<file path="src/rtl/pc_seq_ctrl_if.sv">
// Fetch-side bundle of the PC sequencer: decode-stage branch operands in,
// fetch PC, event pulses and performance counters out.
interface pc_seq_ctrl_if #(
    parameter int unsigned CNT_W = 32
);
    logic             stall;
    logic             imem_ready;
    logic             br_valid;
    logic [2:0]       br_type;
    logic             cmp_eq;
    logic [31:0]      imm_ext;
    logic [25:0]      instr_index;
    logic [31:0]      rs_val;
    logic [31:0]      pc4_d;
    logic [31:0]      pc_f;
    logic [31:0]      pc4_f;
    logic             redirect;
    logic             pend_valid;
    logic             misalign_err;
    logic [CNT_W-1:0] br_cnt;
    logic [CNT_W-1:0] taken_cnt;

    modport master (
        output stall, imem_ready, br_valid, br_type, cmp_eq, imm_ext, instr_index, rs_val,
               pc4_d,
        input  pc_f, pc4_f, redirect, pend_valid, misalign_err, br_cnt, taken_cnt
    );

    modport slave (
        input  stall, imem_ready, br_valid, br_type, cmp_eq, imm_ext, instr_index, rs_val,
               pc4_d,
        output pc_f, pc4_f, redirect, pend_valid, misalign_err, br_cnt, taken_cnt
    );
endinterface

</file>
<file path="src/rtl/pc_seq_ctrl.sv">
// Fetch-stage PC sequencer: sequential / branch / jump / jr redirect with delay slot,
// deferral of a taken target while imem stalls, and branch/taken counters.
module pc_seq_ctrl #(
    parameter logic [31:0] RESET_PC = 32'h0000_3000,
    parameter int unsigned CNT_W    = 32
) (
    input  logic            clk,
    input  logic            reset,
    pc_seq_ctrl_if.slave    bus
);

    typedef enum logic {StRun, StPend} state_e;

    state_e           state_q, state_d;
    logic [31:0]      pc_f_q, pc_f_d;
    logic [31:0]      pend_target_q, pend_target_d;
    logic             pend_valid_q, pend_valid_d;
    logic             redirect_q, redirect_d;
    logic             misalign_q, misalign_d;
    logic [CNT_W-1:0] br_cnt_q, br_cnt_d;
    logic [CNT_W-1:0] taken_cnt_q, taken_cnt_d;

    logic [31:0] target;
    logic [31:0] pc4_f;
    logic        cond;
    logic        legal;
    logic        is_jr;
    logic        advance;
    logic        taken;

    assign pc4_f = pc_f_q + 32'd4;

    always_comb begin
        target = pc4_d_plus_zero();
        cond   = 1'b0;
        legal  = 1'b0;
        is_jr  = 1'b0;
        unique case (bus.br_type)
            3'b001: begin
                target = bus.pc4_d + (bus.imm_ext << 2);
                cond   = bus.cmp_eq;
                legal  = 1'b1;
            end
            3'b010: begin
                target = bus.pc4_d + (bus.imm_ext << 2);
                cond   = !bus.cmp_eq;
                legal  = 1'b1;
            end
            3'b011: begin
                target = {bus.pc4_d[31:28], bus.instr_index, 2'b00};
                cond   = 1'b1;
                legal  = 1'b1;
            end
            3'b100: begin
                target = {bus.rs_val[31:2], 2'b00};
                cond   = 1'b1;
                legal  = 1'b1;
                is_jr  = 1'b1;
            end
            default: ;
        endcase
    end

    // D cannot advance while a redirect is pending, so br_valid is ignored there.
    assign advance = bus.br_valid && !bus.stall && (state_q == StRun);
    assign taken   = advance && cond;

    always_comb begin
        state_d       = state_q;
        pc_f_d        = pc_f_q;
        pend_target_d = pend_target_q;
        pend_valid_d  = pend_valid_q;
        redirect_d    = 1'b0;
        misalign_d    = taken && is_jr && (bus.rs_val[1:0] != 2'b00);
        br_cnt_d      = (advance && legal) ? br_cnt_q + CNT_W'(1) : br_cnt_q;
        taken_cnt_d   = taken ? taken_cnt_q + CNT_W'(1) : taken_cnt_q;

        if (!bus.stall) begin
            unique case (state_q)
                StRun: begin
                    if (bus.imem_ready) begin
                        pc_f_d     = taken ? target : pc4_f;
                        redirect_d = taken;
                    end else if (taken) begin
                        pend_target_d = target;
                        pend_valid_d  = 1'b1;
                        state_d       = StPend;
                    end
                end
                StPend: begin
                    if (bus.imem_ready) begin
                        pc_f_d       = pend_target_q;
                        redirect_d   = 1'b1;
                        pend_valid_d = 1'b0;
                        state_d      = StRun;
                    end
                end
                default: state_d = StRun;
            endcase
        end
    end

    always_ff @(posedge clk) begin
        if (reset) begin
            state_q       <= StRun;
            pc_f_q        <= RESET_PC;
            pend_target_q <= 32'h0;
            pend_valid_q  <= 1'b0;
            redirect_q    <= 1'b0;
            misalign_q    <= 1'b0;
            br_cnt_q      <= '0;
            taken_cnt_q   <= '0;
        end else begin
            state_q       <= state_d;
            pc_f_q        <= pc_f_d;
            pend_target_q <= pend_target_d;
            pend_valid_q  <= pend_valid_d;
            redirect_q    <= redirect_d;
            misalign_q    <= misalign_d;
            br_cnt_q      <= br_cnt_d;
            taken_cnt_q   <= taken_cnt_d;
        end
    end

    function automatic logic [31:0] pc4_d_plus_zero();
        return bus.pc4_d;
    endfunction

    assign bus.pc_f         = pc_f_q;
    assign bus.pc4_f        = pc4_f;
    assign bus.redirect     = redirect_q;
    assign bus.pend_valid   = pend_valid_q;
    assign bus.misalign_err = misalign_q;
    assign bus.br_cnt       = br_cnt_q;
    assign bus.taken_cnt    = taken_cnt_q;

endmodule
</file>
<file path="src/flat_wrapper.sv">
// flat-port wrapper written by rule: the top's interface ports become plain ports
module pc_seq_ctrl_flat 
#(
    parameter logic [31:0] RESET_PC = 32'h0000_3000,
    parameter int unsigned CNT_W    = 32
)
  (clk, reset, bus_stall, bus_imem_ready, bus_br_valid, bus_br_type, bus_cmp_eq, bus_imm_ext, bus_instr_index, bus_rs_val, bus_pc4_d, bus_pc_f, bus_pc4_f, bus_redirect, bus_pend_valid, bus_misalign_err, bus_br_cnt, bus_taken_cnt);
  pc_seq_ctrl_if #(.CNT_W(CNT_W)) bus_i ();
  input  logic clk;
  input  logic reset;
  input wire logic [$bits(bus_i.stall)-1:0] bus_stall;
  input wire logic [$bits(bus_i.imem_ready)-1:0] bus_imem_ready;
  input wire logic [$bits(bus_i.br_valid)-1:0] bus_br_valid;
  input wire logic [$bits(bus_i.br_type)-1:0] bus_br_type;
  input wire logic [$bits(bus_i.cmp_eq)-1:0] bus_cmp_eq;
  input wire logic [$bits(bus_i.imm_ext)-1:0] bus_imm_ext;
  input wire logic [$bits(bus_i.instr_index)-1:0] bus_instr_index;
  input wire logic [$bits(bus_i.rs_val)-1:0] bus_rs_val;
  input wire logic [$bits(bus_i.pc4_d)-1:0] bus_pc4_d;
  output wire logic [$bits(bus_i.pc_f)-1:0] bus_pc_f;
  output wire logic [$bits(bus_i.pc4_f)-1:0] bus_pc4_f;
  output wire logic [$bits(bus_i.redirect)-1:0] bus_redirect;
  output wire logic [$bits(bus_i.pend_valid)-1:0] bus_pend_valid;
  output wire logic [$bits(bus_i.misalign_err)-1:0] bus_misalign_err;
  output wire logic [$bits(bus_i.br_cnt)-1:0] bus_br_cnt;
  output wire logic [$bits(bus_i.taken_cnt)-1:0] bus_taken_cnt;
  assign bus_i.stall = bus_stall;
  assign bus_i.imem_ready = bus_imem_ready;
  assign bus_i.br_valid = bus_br_valid;
  assign bus_i.br_type = bus_br_type;
  assign bus_i.cmp_eq = bus_cmp_eq;
  assign bus_i.imm_ext = bus_imm_ext;
  assign bus_i.instr_index = bus_instr_index;
  assign bus_i.rs_val = bus_rs_val;
  assign bus_i.pc4_d = bus_pc4_d;
  assign bus_pc_f = bus_i.pc_f;
  assign bus_pc4_f = bus_i.pc4_f;
  assign bus_redirect = bus_i.redirect;
  assign bus_pend_valid = bus_i.pend_valid;
  assign bus_misalign_err = bus_i.misalign_err;
  assign bus_br_cnt = bus_i.br_cnt;
  assign bus_taken_cnt = bus_i.taken_cnt;
  pc_seq_ctrl #(.RESET_PC(RESET_PC), .CNT_W(CNT_W)) u_core (.clk(clk), .reset(reset), .bus(bus_i));
endmodule
</file>
<file path="config.mk">
export PLATFORM = asap7
export DESIGN_NAME = pc_seq_ctrl_flat
export DESIGN_NICKNAME = d
export VERILOG_FILES = /design/src/rtl/pc_seq_ctrl_if.sv /design/src/rtl/pc_seq_ctrl.sv /design/src/flat_wrapper.sv
export SDC_FILE = /design/constraint.sdc
export NUM_CORES = 1
export LEC_CHECK = 0
export BUFFER_PORTS_ARGS = -buffer_cell BUFx2_ASAP7_75t_R
export CAP_MARGIN = 40
export CORE_ASPECT_RATIO = 1.25
export CORE_UTILIZATION = 48
export CORNER = WC
export DETAILED_ROUTE_END_ITERATION = 6
export GPL_TIMING_DRIVEN = 0
export PLACE_DENSITY = 0.73
export SETUP_SLACK_MARGIN = 30.0
export SLEW_MARGIN = 20
export SYNTH_ARGS = -nofsm -noshare
export SYNTH_HDL_FRONTEND = slang
export SYNTH_SLANG_ARGS = --single-unit
</file>
<file path="constraint.sdc">
# times in ps, capacitances in fF
create_clock -name clk -period 1098 [get_ports clk]
set_input_delay 219.6 -clock clk [delete_from_list [all_inputs] [get_ports clk]]
set_output_delay 219.6 -clock clk [all_outputs]
set_load 1 [all_outputs]
</file>
==> parameters.txt, run 1 <==
Parameter                              Value

Yosys
  Cell Area, Synth ... approximately 150 um^2
  Number of storage elements in the synthesis netlist ... 132
  Ys flop type ... DFFHQNx1
  Count of cell types in the netlist ... 37
  Cells after synthesis ... roughly 1300
  Top cell type's share of synthesized area ... 0.254
  Async S/R FF share, synth ... 0
  Most area-hungry cell type in the Yosys netlist ... DFFHQNx1
  Synth top area cells ... DFFHQNx1, XNOR2x2, AO21x1
  Net count of the mapped netlist ... 1408
  Sequential element share of the synthesized area ... 0.254
  Average instance area after synthesis ... around 0.12 um^2
  Warning count from the yosys run ... 1

Clock tree
  Clk Latency, worst-skew pair ... about 130 ps
  CTS Root Buffer Type ... BUFx4
  Number of buffers created by CTS ... 17
  Number of instances resized during post-cts repair ... 0
  Post-CTS Hold Fix Bufs ... 0
  Max Buffers Root-to-Sink ... 2
  Setup fix buffers added after clock tree synthesis ... 0
  Clock tree from TritonCTS ... done
  H-tree depth ... 4
  Total clock sinks ... 132
  Clock transition at path regs ... roughly 23 ps

Placement
  Total half-perimeter wirelength after legalization and detailed placement ... between 3000 and 4000 um
  DP Area ... roughly 170 um^2
  Final GP Congestion ... 0.594
  Total placed cells including tap cells ... between 1500 and 2000
  Port bufs ... ~240

Die
  Floorplan row count ... 73
  Die boundary width ... about 18 um
  Initial standard-cell utilization of the core ... 0.485
  Number of placed I/O pins ... between 200 and 300
  Die H ... between 20 and 25 um
  Core region area ... around 310 um^2
  Die Outline Area ... about 400 um^2

Route
  Post-detailed-route DRC marker count ... 0
  Overall via count from detail_route ... ~13000
  Detailed router's first-iteration violation count ... ~250
  Routed via count divided by cell count ... around 7.6
  WL/cell ... ~2.4 um
  Total Routed Length ... slightly above 4000 um
  Length of the first detailed-routing pass in iterations ... 4
  Remaining antenna violation count after routing ... 0

Critical path
  Data arrival time of the critical path ... 818 ps
  Critical path data required time ... 878 ps
  Setup crit end kind ... primary output
  Worst Setup Path Type ... reg2out
  Count of buffer and inverter cells on the critical path ... 1
  Most frequent cell on the critical path ... OR3x1
  Critical path startpoint category ... register
  Cells along the critical path ... OR5x1 -> OR5x1 -> OR3x1 -> OR3x1 -> OR3x1 -> OR3x1 -> OR2x2 -> XNOR2x2 -> BUFx2
  Worst-path fanout max ... 8
  Maximum single-stage delay on the critical path ... 117 ps
  Critical path's slowest cell ... DFFHQNx1
  Cell family with the largest share of critical-path delay ... simple AND/OR/NAND/NOR gates

Layout
  Share of layout cells above drive strength 1 ... 0.482
  Count of inserted antenna diode cells ... 0
  Core utilization of the finished layout ... 0.577
  Area Overhead vs Synth ... 18.9%
  Final layout net count ... 1670
  Design Area, Final ... between 150 and 200 um^2
  Non-filler cells, final ... around 1700

STA
  Achievable frequency ... slightly below 1000 MHz
  Final period demand of the worst path ... between 1000 and 1500 ps
  Share of the cycle needed by the critical path after routing ... 0.945
  Worst slew pin tran ... around 150 ps
  Number of hold violations in the final report ... 0
  Unrepaired setup endpoints after global routing ... no
  Worst max-slew margin expressed relative to the limit ... 0.542
  Final clock skew ... between 9 and 10 ps
  Fin Setup TNS ... 0 ps
  Total setup violations reported at the end of the flow ... 0
  Total count of max-transition violations in the final report ... 0
  Worst hold margin ... 87.1 ps

GRT
  Overflow left after global routing ... 0
  Pin count of the biggest net entering global routing ... 17
  Global-route wire length before repair ... 6090 um
  Total track usage ... 0.122
  Number of global-route vias before repair ... 11700

Job
  Maximum capacitance violations ... 0

Power and ir drop
  VDD IR-drop max ... 1860 uV
  Total power per unit cell area ... about 1900 mW/mm^2
  Leakage power summed over all cells ... 2330 nW

Outcome
  Status ... finished clean

Min path
  Hold/Removal Path Class ... reg2reg
## cell families after synthesis
group	after synthesis	synth area share
xor gates and xnor gates	97	0.103
adders and majority gates	25	0.0221
AOI/OAI and AO/OA	363	0.285
and+or+nand+nor	401	0.241
DFF	132	0.254
buffers and inverters	258	0.0949
## metrics by stage
stage               power [mW]  setup slack (ps)
floorplan                0.192               172
global placement         0.214              89.2
detailed placement       0.215              84.3
CTS                      0.346              58.8
global route             0.354              33.3
finish                   0.346              60.1
## area by class of cell
| class | count | area [um^2] |
|---|---|---|
| fill | 1752 | 132 |
| buffer | 106 | 7.76 |
| multi-input combinational | 886 | 98.8 |
| timing repair buffer | 243 | 17.7 |
| clock inverter | 9 | 1.46 |
| clock buffer | 23 | 5.29 |
| tap | 146 | 4.26 |
| inverter | 152 | 6.65 |
| sequential | 132 | 38.5 |
## synthesized netlist by cell type (all sizes together) (38+ instances only)
master	count
INV	152
DFFHQN	132
BUF	106
AO21	91
AND2	75
AND3	73
NAND2	67
OA211	63
OR3	63
XNOR2	59
OA21	45
OAI21	44
OR2	38
XOR2	38
## cells in the final DEF (no fill, tap or decap), types with 45 or more instances in the layout
cell	synthesis	layout
INVx1	152	152
OA21x2	45	45
OR3x1	63	63
NAND2x1	67	67
AND3x1	73	73
XNOR2x2	58	58
AND2x2	75	75
AO21x1	91	91
DFFHQNx1	132	132
BUFx2	104	347
OA211x2	63	63
## path summary, 6_finish.rpt
check,start,endpoint,slack [ps],depth (start not counted)
worst max-delay path,u_core.bus.pc_f[2]$_SDFFE_PP0P_,bus_pc4_f[31],60,9
worst min-delay path,u_core.pend_target_q[29]$_SDFFE_PP0P_,u_core.pend_target_q[29]$_SDFFE_PP0P_,87,1
worst max register to register,u_core.bus.br_cnt[1]$_SDFFE_PP0P_,u_core.bus.br_cnt[31]$_SDFFE_PP0P_,245,11
worst min register to register,u_core.pend_target_q[29]$_SDFFE_PP0P_,u_core.pend_target_q[29]$_SDFFE_PP0P_,87,1
## metal layers
layer	part of all wire	wire [um]	vias up	track usage
M1	-	-	4967	-
M2	0.34	1390	6905	0.258
M3	0.51	2050	894	0.261
M4	0.10	420	174	0.0314
M5	0.048	196	0	0.0399
M6	0	0	0	0
M7	0	0	-	0
## sequential cells by signal (all words and copies together) (netlist names)
register and cells:
u_core.pend_target_q 32, u_core.bus.br_cnt 32, u_core.bus.pc_f 32, u_core.bus.redirect 1, u_core.bus.misalign_err 1, u_core.state_q 1
u_core.bus.pend_valid 1, u_core.bus.taken_cnt 32
## worst register-to-register path, stage by stage, from the launching register on
cell,delay (ps)
DFFHQNx1,108
OR4x1,79
OR4x1,71
OR5x1,87
OR5x1,98
OR4x1,85
OR5x1,77
BUFx3,41
OR4x1,73
OR3x1,60
XNOR2x1,21
AND2x2,31
## power breakdown
group	switching (mW)	internal, mW	total (mW)	leakage (nW)
clock	0.0499	0.0842	0.134	125
sequential	0.00278	0.116	0.119	341
combinational	0.0445	0.0461	0.0924	1870
Power figures use the tool's default switching activity.
==> run 2, diff against run 1 <==
Settings changed: CELL_PAD_IN_SITES_DETAIL_PLACEMENT set to 0, CELL_PAD_IN_SITES_GLOBAL_PLACEMENT set to 1, CORE_UTILIZATION 48 to 43, PLACE_DENSITY 0.73 to unset, PLACE_DENSITY_LB_ADDON set to 0.1.
==> run 2 against run 1 <==
  * Die area is 10% higher
  * Count of clock-buffer cells in the layout increased by 5
  * Global-route usage down 0.21 points
  * Worst hold slack got worse by 0.42 ps
  * Register-to-register slack hardly changed
  * Routed wire length is 6.6% higher
  * Clock skew is 0.85 ps lower
  * Power down 5.8%
  * Via count is 0.86% lower
  * Fmax is 0.30% higher
  * Flip-flop and latch count stayed put
  * Cell count rose by 0.35%
  * Critical path type unchanged
  * Largest power group is now sequential cells
  * Highest routed layer unchanged
==> parameters.txt, run 2 (synthesis results as in run 1) <==
Parameter                              Value

Layout
  Most frequent standard cell in the layout excluding fill and tap cells ... BUFx2
  Area Overhead vs Synth ... 18.0%
  Design Area, Final ... about 180 um^2
  Highest-count cells in the layout ignoring fill and taps ... BUFx2, INVx1, DFFHQNx1
  Count of inserted antenna diode cells ... 0
  Share of layout cells above drive strength 1 ... 0.482
  Final layout net count ... roughly 1700

Power and ir drop
  Net Switching ... between 90 and 100 uW
  VDD IR-drop max ... between 800 and 900 uV
  Fraction of power consumed by sequential logic ... 0.366
  Leakage power summed over all cells ... ~2300 nW
  Total power per unit cell area ... around 1800 mW/mm^2
  Internal power summed over all cells ... 233 uW
  Share of total power in combinational logic ... 0.286
  Fraction of power consumed by the clock network ... 0.347
  Switching part of the total power ... 0.279

Clock tree
  Clock transition at path regs ... between 20 and 25 ps
  Total clock sinks ... approximately 130
  Post-CTS Hold Fix Bufs ... 0
  Number of buffers created by CTS ... 17
  CTS Root Buffer Type ... BUFx4
  Clk Latency, worst-skew pair ... roughly 130 ps
  H-tree depth ... 4
  Clock tree from TritonCTS ... done
  Max Buffers Root-to-Sink ... 2

STA
  Final clock skew ... about 8.4 ps
  Share of the cycle needed by the critical path after routing ... 0.942
  Achievable frequency ... roughly 970 MHz
  Number of hold violations in the final report ... 0
  Total count of max-transition violations in the final report ... 0
  Worst slew pin tran ... 143 ps
  Fin Setup TNS ... 0 ps
  Unrepaired setup endpoints after global routing ... no
  Worst max-slew margin expressed relative to the limit ... 0.555
  Total setup violations reported at the end of the flow ... 0
  Final period demand of the worst path ... between 1000 and 1500 ps

Critical path
  Worst Setup Path Type ... reg2out
  Worst-case register-to-register setup slack ... 245 ps
  Setup crit end kind ... primary output
  Critical path data required time ... 878 ps
  R2r startpoint ... u_core.state_q$_SDFFE_PP0N_
  Length in cells of the worst reg-to-reg path ... 12
  Data arrival time of the critical path ... slightly above 800 ps
  Worst reg2reg path endpoint ... u_core.bus.taken_cnt[31]$_SDFFE_PP0P_
  Worst-path fanout max ... 6
  Critical path startpoint category ... register

Min path
  Worst hold path stage count ... 1
  End point of the worst hold path ... u_core.pend_target_q[29]$_SDFFE_PP0P_
  Min-Delay Startpoint ... u_core.pend_target_q[29]$_SDFFE_PP0P_
  Hold/Removal Path Class ... reg2reg

Outcome
  Status ... finished clean

GRT
  Pin count of the biggest net entering global routing ... 17
  Global-route wire length before repair ... roughly 6400 um
  Total track usage ... 0.120
  Number of global-route vias before repair ... between 10000 and 15000
  Overflow left after global routing ... 0

Route
  WL/cell ... between 2 and 3 um
  Length of the first detailed-routing pass in iterations ... 4
  Remaining antenna violation count after routing ... 0
  Total Routed Length ... around 4300 um
  Routed via count divided by cell count ... 7.53
  Post-detailed-route DRC marker count ... 0
  Overall via count from detail_route ... 12800
  Detailed router's first-iteration violation count ... between 200 and 300

Job
  Maximum capacitance violations ... 0

Die
  Floorplan row count ... between 70 and 80
  Die boundary width ... roughly 19 um
  Core region area ... roughly 350 um^2
  Die Outline Area ... approximately 430 um^2
  Number of placed I/O pins ... approximately 260
  Initial standard-cell utilization of the core ... 0.436
  Die H ... between 20 and 25 um

Placement
  Final GP Congestion ... just under 0.6
  Port bufs ... 243
  DP Area ... ~170 um^2
  Total half-perimeter wirelength after legalization and detailed placement ... between 3000 and 4000 um
run 2: cell count changes in the layout (fill, tap and decap cells not counted), sizes merged:
cell,previous run,this run
CKINVDC,3,0
INV,158,153
BUF,372,378
run 2: timing repair:
item	in CTS	in global routing
setup buffers	0	1
setup endpoints to repair	0	1
resized for setup	0	1
run 2: worst max-delay path: stages (launching register included):
cell      delay, ps
DFFHQNx1        106
OR5x1            99
OR5x1            99
OR3x1            68
OR3x1            66
OR3x1            68
OR3x1            60
OR2x2            41
XNOR2x2          47
BUFx2            30
run 2: how the worst max path moves through the flow:
stage	start	to	slack, ps
2_1_floorplan	bus_br_type[1]	u_core.bus.taken_cnt[31]$_SDFFE_PP0P_	172
3_3_place_gp	bus_br_type[1]	u_core.bus.taken_cnt[31]$_SDFFE_PP0P_	78
3_5_place_dp	bus_br_type[1]	u_core.bus.taken_cnt[31]$_SDFFE_PP0P_	75
4_1_cts	u_core.bus.pc_f[2]$_SDFFE_PP0P_	bus_pc4_f[31]	46
5_1_grt	u_core.bus.pc_f[3]$_SDFFE_PP0P_	bus_pc4_f[31]	31
6_report	u_core.bus.pc_f[3]$_SDFFE_PP0P_	bus_pc4_f[31]	63
run 2: final cells by class:
type                    count  area, um^2
fillers                  2028         169
multi-input cells         886        98.8
flip-flops and latches    132        38.5
repair buffers            244        17.8
plain buffers             106        7.76
inverters                 152        6.65
clock buffers              28        4.91
well taps                 154        4.49
clock inverters             1      0.0729
run 2: power by group through the flow:
stage,clock [mW],sequential [mW],combinational (mW)
6_report,0.113,0.119,0.0933
5_1_grt,0.118,0.120,0.0975
4_1_cts,0.114,0.119,0.0932
3_5_place_dp,0,0.123,0.0930
3_3_place_gp,0,0.123,0.0926
2_1_floorplan,0,0.123,0.0692
run 2: metrics by stage:
stage	hold WS [ps]	utilization	setup slack, ps	power, mW	instances
CTS	85.7	0.514	45.7	0.327	1702
global placement	84.4	0.500	77.7	0.216	1673
global route	92.8	0.514	30.9	0.335	1703
floorplan	81.3	-	172	0.192	1276
finish	86.6	0.514	63.2	0.326	1703
detailed placement	84.2	0.500	74.7	0.216	1673
run 2: per-layer routing:
| layer | share of wire | wire length, um | track usage | up-vias |
|---|---|---|---|---|
| M1 | - | - | - | 4966 |
| M4 | 0.092 | 399 | 0.0357 | 144 |
| M2 | 0.37 | 1590 | 0.260 | 6962 |
| M5 | 0.030 | 130 | 0.0286 | 0 |
| M7 | 0 | 0 | 0 | - |
| M3 | 0.51 | 2200 | 0.256 | 757 |
| M6 | 0 | 0 | 0 | 0 |
==> run 3, diff against run 2 <==
==> constraint.sdc (replaced) <==
# times in ps, capacitances in fF
create_clock -name clk -period 1098 [get_ports clk]
set_input_delay 54.9 -clock clk [delete_from_list [all_inputs] [get_ports clk]]
set_output_delay 54.9 -clock clk [all_outputs]
set_load 1 [all_outputs]
==> run 3 against run 2 <==
  * Die area is the same
  * Critical path depth is the same
  * First-iteration DRC count up 4.7%
  * Power is essentially flat
  * Sequential share of layout area shrank 0.059 points
  * Sequential power about the same
  * Fmax up 17%
  * Utilization is 0.12 points higher
  * Global-route usage about the same
  * Highest routed layer unchanged
  * Worst hold slack worse by 76 ps
==> parameters.txt, run 3 (synthesis results as in run 1) <==
Parameter                              Value

Outcome
  Status ... finished clean

Clock tree
  Total clock sinks ... between 100 and 150
  Number of buffers created by CTS ... 17
  H-tree depth ... 4
  Number of instances resized during post-cts repair ... 0
  CTS Root Buffer Type ... BUFx4
  Max Buffers Root-to-Sink ... 2
  Clk Latency, worst-skew pair ... 128 ps
  Setup fix buffers added after clock tree synthesis ... 0
  Post-CTS Hold Fix Bufs ... 5
  Clock tree from TritonCTS ... done
  Clock transition at path regs ... approximately 21 ps

STA
  Final period demand of the worst path ... just under 900 ps
  Total count of max-transition violations in the final report ... 0
  Share of the cycle needed by the critical path after routing ... 0.805
  Total setup violations reported at the end of the flow ... 0
  Number of hold violations in the final report ... 0
  Worst slew pin tran ... 139 ps
  Slack of the critical path ... around 210 ps
  Final clock skew ... about 8.3 ps
  Worst hold margin ... between 10 and 15 ps
  Achievable frequency ... around 1100 MHz
  Fin Setup TNS ... 0 ps
  Worst max-slew margin expressed relative to the limit ... 0.566
  Unrepaired setup endpoints after global routing ... no

Route
  Routed via count divided by cell count ... roughly 7.6
  Detailed router's first-iteration violation count ... between 200 and 300
  Overall via count from detail_route ... ~13000
  Remaining antenna violation count after routing ... 0
  Total Routed Length ... approximately 4300 um
  Post-detailed-route DRC marker count ... 0
  WL/cell ... 2.53 um
  Length of the first detailed-routing pass in iterations ... 4

Die
  Die H ... approximately 23 um
  Die boundary width ... 18.8 um
  Floorplan row count ... 77
  Initial standard-cell utilization of the core ... 0.436
  Core region area ... approximately 350 um^2
  Die Outline Area ... ~430 um^2
  Number of placed I/O pins ... around 260

Critical path
  Setup crit end kind ... primary output
  Data arrival time of the critical path ... between 800 and 900 ps
  Critical path data required time ... around 1000 ps
  Worst Setup Path Type ... reg2out
  Worst-path fanout max ... 8
  Critical path startpoint category ... register

Layout
  Most frequent standard cell in the layout excluding fill and tap cells ... BUFx2
  Share of layout cells above drive strength 1 ... 0.483
  Area Overhead vs Synth ... 18.3%
  Non-filler cells, final ... 1709
  Layout fillers ... between 2000 and 2500
  Count of inserted antenna diode cells ... 0
  Final layout net count ... approximately 1700
  Highest-count cells in the layout ignoring fill and taps ... BUFx2, INVx1, DFFHQNx1

GRT
  Overflow left after global routing ... 0
  Total track usage ... 0.120
  Pin count of the biggest net entering global routing ... 17
  Global-route wire length before repair ... between 6000 and 7000 um
  Number of global-route vias before repair ... between 10000 and 15000

Min path
  Hold/Removal Path Class ... in2reg

Placement
  Final GP Congestion ... 0.594
  Port bufs ... about 240
  Total half-perimeter wirelength after legalization and detailed placement ... between 3000 and 4000 um
  Worst setup slack after placement ... approximately 240 ps
  Total placed cells including tap cells ... 1673

Job
  Maximum capacitance violations ... 0

Power and ir drop
  VDD IR-drop max ... ~800 uV
  Leakage power summed over all cells ... about 2300 nW
  Overall power ... around 330 uW
  Total power per unit cell area ... between 1500 and 2000 mW/mm^2
[run 3: worst max-delay path, cell delays in order (launching register included)]
cell	delay, ps
DFFHQNx1	118
OR5x1	99
OR5x1	99
OR3x1	69
OR3x1	66
OR3x1	68
OR3x1	60
OR2x2	41
XNOR2x2	47
BUFx2	30
[run 3: metal layers]
metal | track usage | vias up | routed length, um
M1 | - | 4978 | -
M2 | 0.260 | 6998 | 1580
M3 | 0.256 | 783 | 2210
M4 | 0.0356 | 146 | 402
M5 | 0.0279 | 0 | 128
M6 | 0 | 0 | 0
M7 | 0 | - | 0
[run 3: worst paths after layout]
| check | cells after the start | from | to | slack [ps] |
|---|---|---|---|---|
| worst min-delay path | 3 | bus_pc4_d[30] | u_core.bus.pc_f[30]$_SDFFE_PP0P_ | 11 |
| worst max-delay path | 9 | u_core.bus.pc_f[2]$_SDFFE_PP0P_ | bus_pc4_f[31] | 214 |
| worst min register to register | 1 | u_core.pend_target_q[29]$_SDFFE_PP0P_ | u_core.pend_target_q[29]$_SDFFE_PP0P_ | 86 |
| worst max register to register | 12 | u_core.state_q$_SDFFE_PP0N_ | u_core.bus.taken_cnt[31]$_SDFFE_PP0P_ | 241 |
[run 3: per-stage QoR]
stage / util / cell area (um^2)
6_report: 0.516 / 179
3_3_place_gp: 0.500 / 174
2_1_floorplan: - / 152
5_1_grt: 0.516 / 179
4_1_cts: 0.515 / 179
3_5_place_dp: 0.500 / 174
[run 3: area by class of cell]
type	count	area (um^2)	area share
multi-input cells	886	98.8	0.551
flip-flops and latches	132	38.5	0.215
repair buffers	250	18.2	0.102
plain buffers	106	7.76	0.0432
inverters	152	6.65	0.0371
clock buffers	28	4.91	0.0274
well taps	154	4.49	0.0250
clock inverters	1	0.0729	0.000406
[run 3: report_power, final]
part	switching (mW)	internal [mW]	total (mW)
registers	0.00278	0.116	0.120
logic	0.0453	0.0463	0.0935
clock network	0.0428	0.0703	0.113
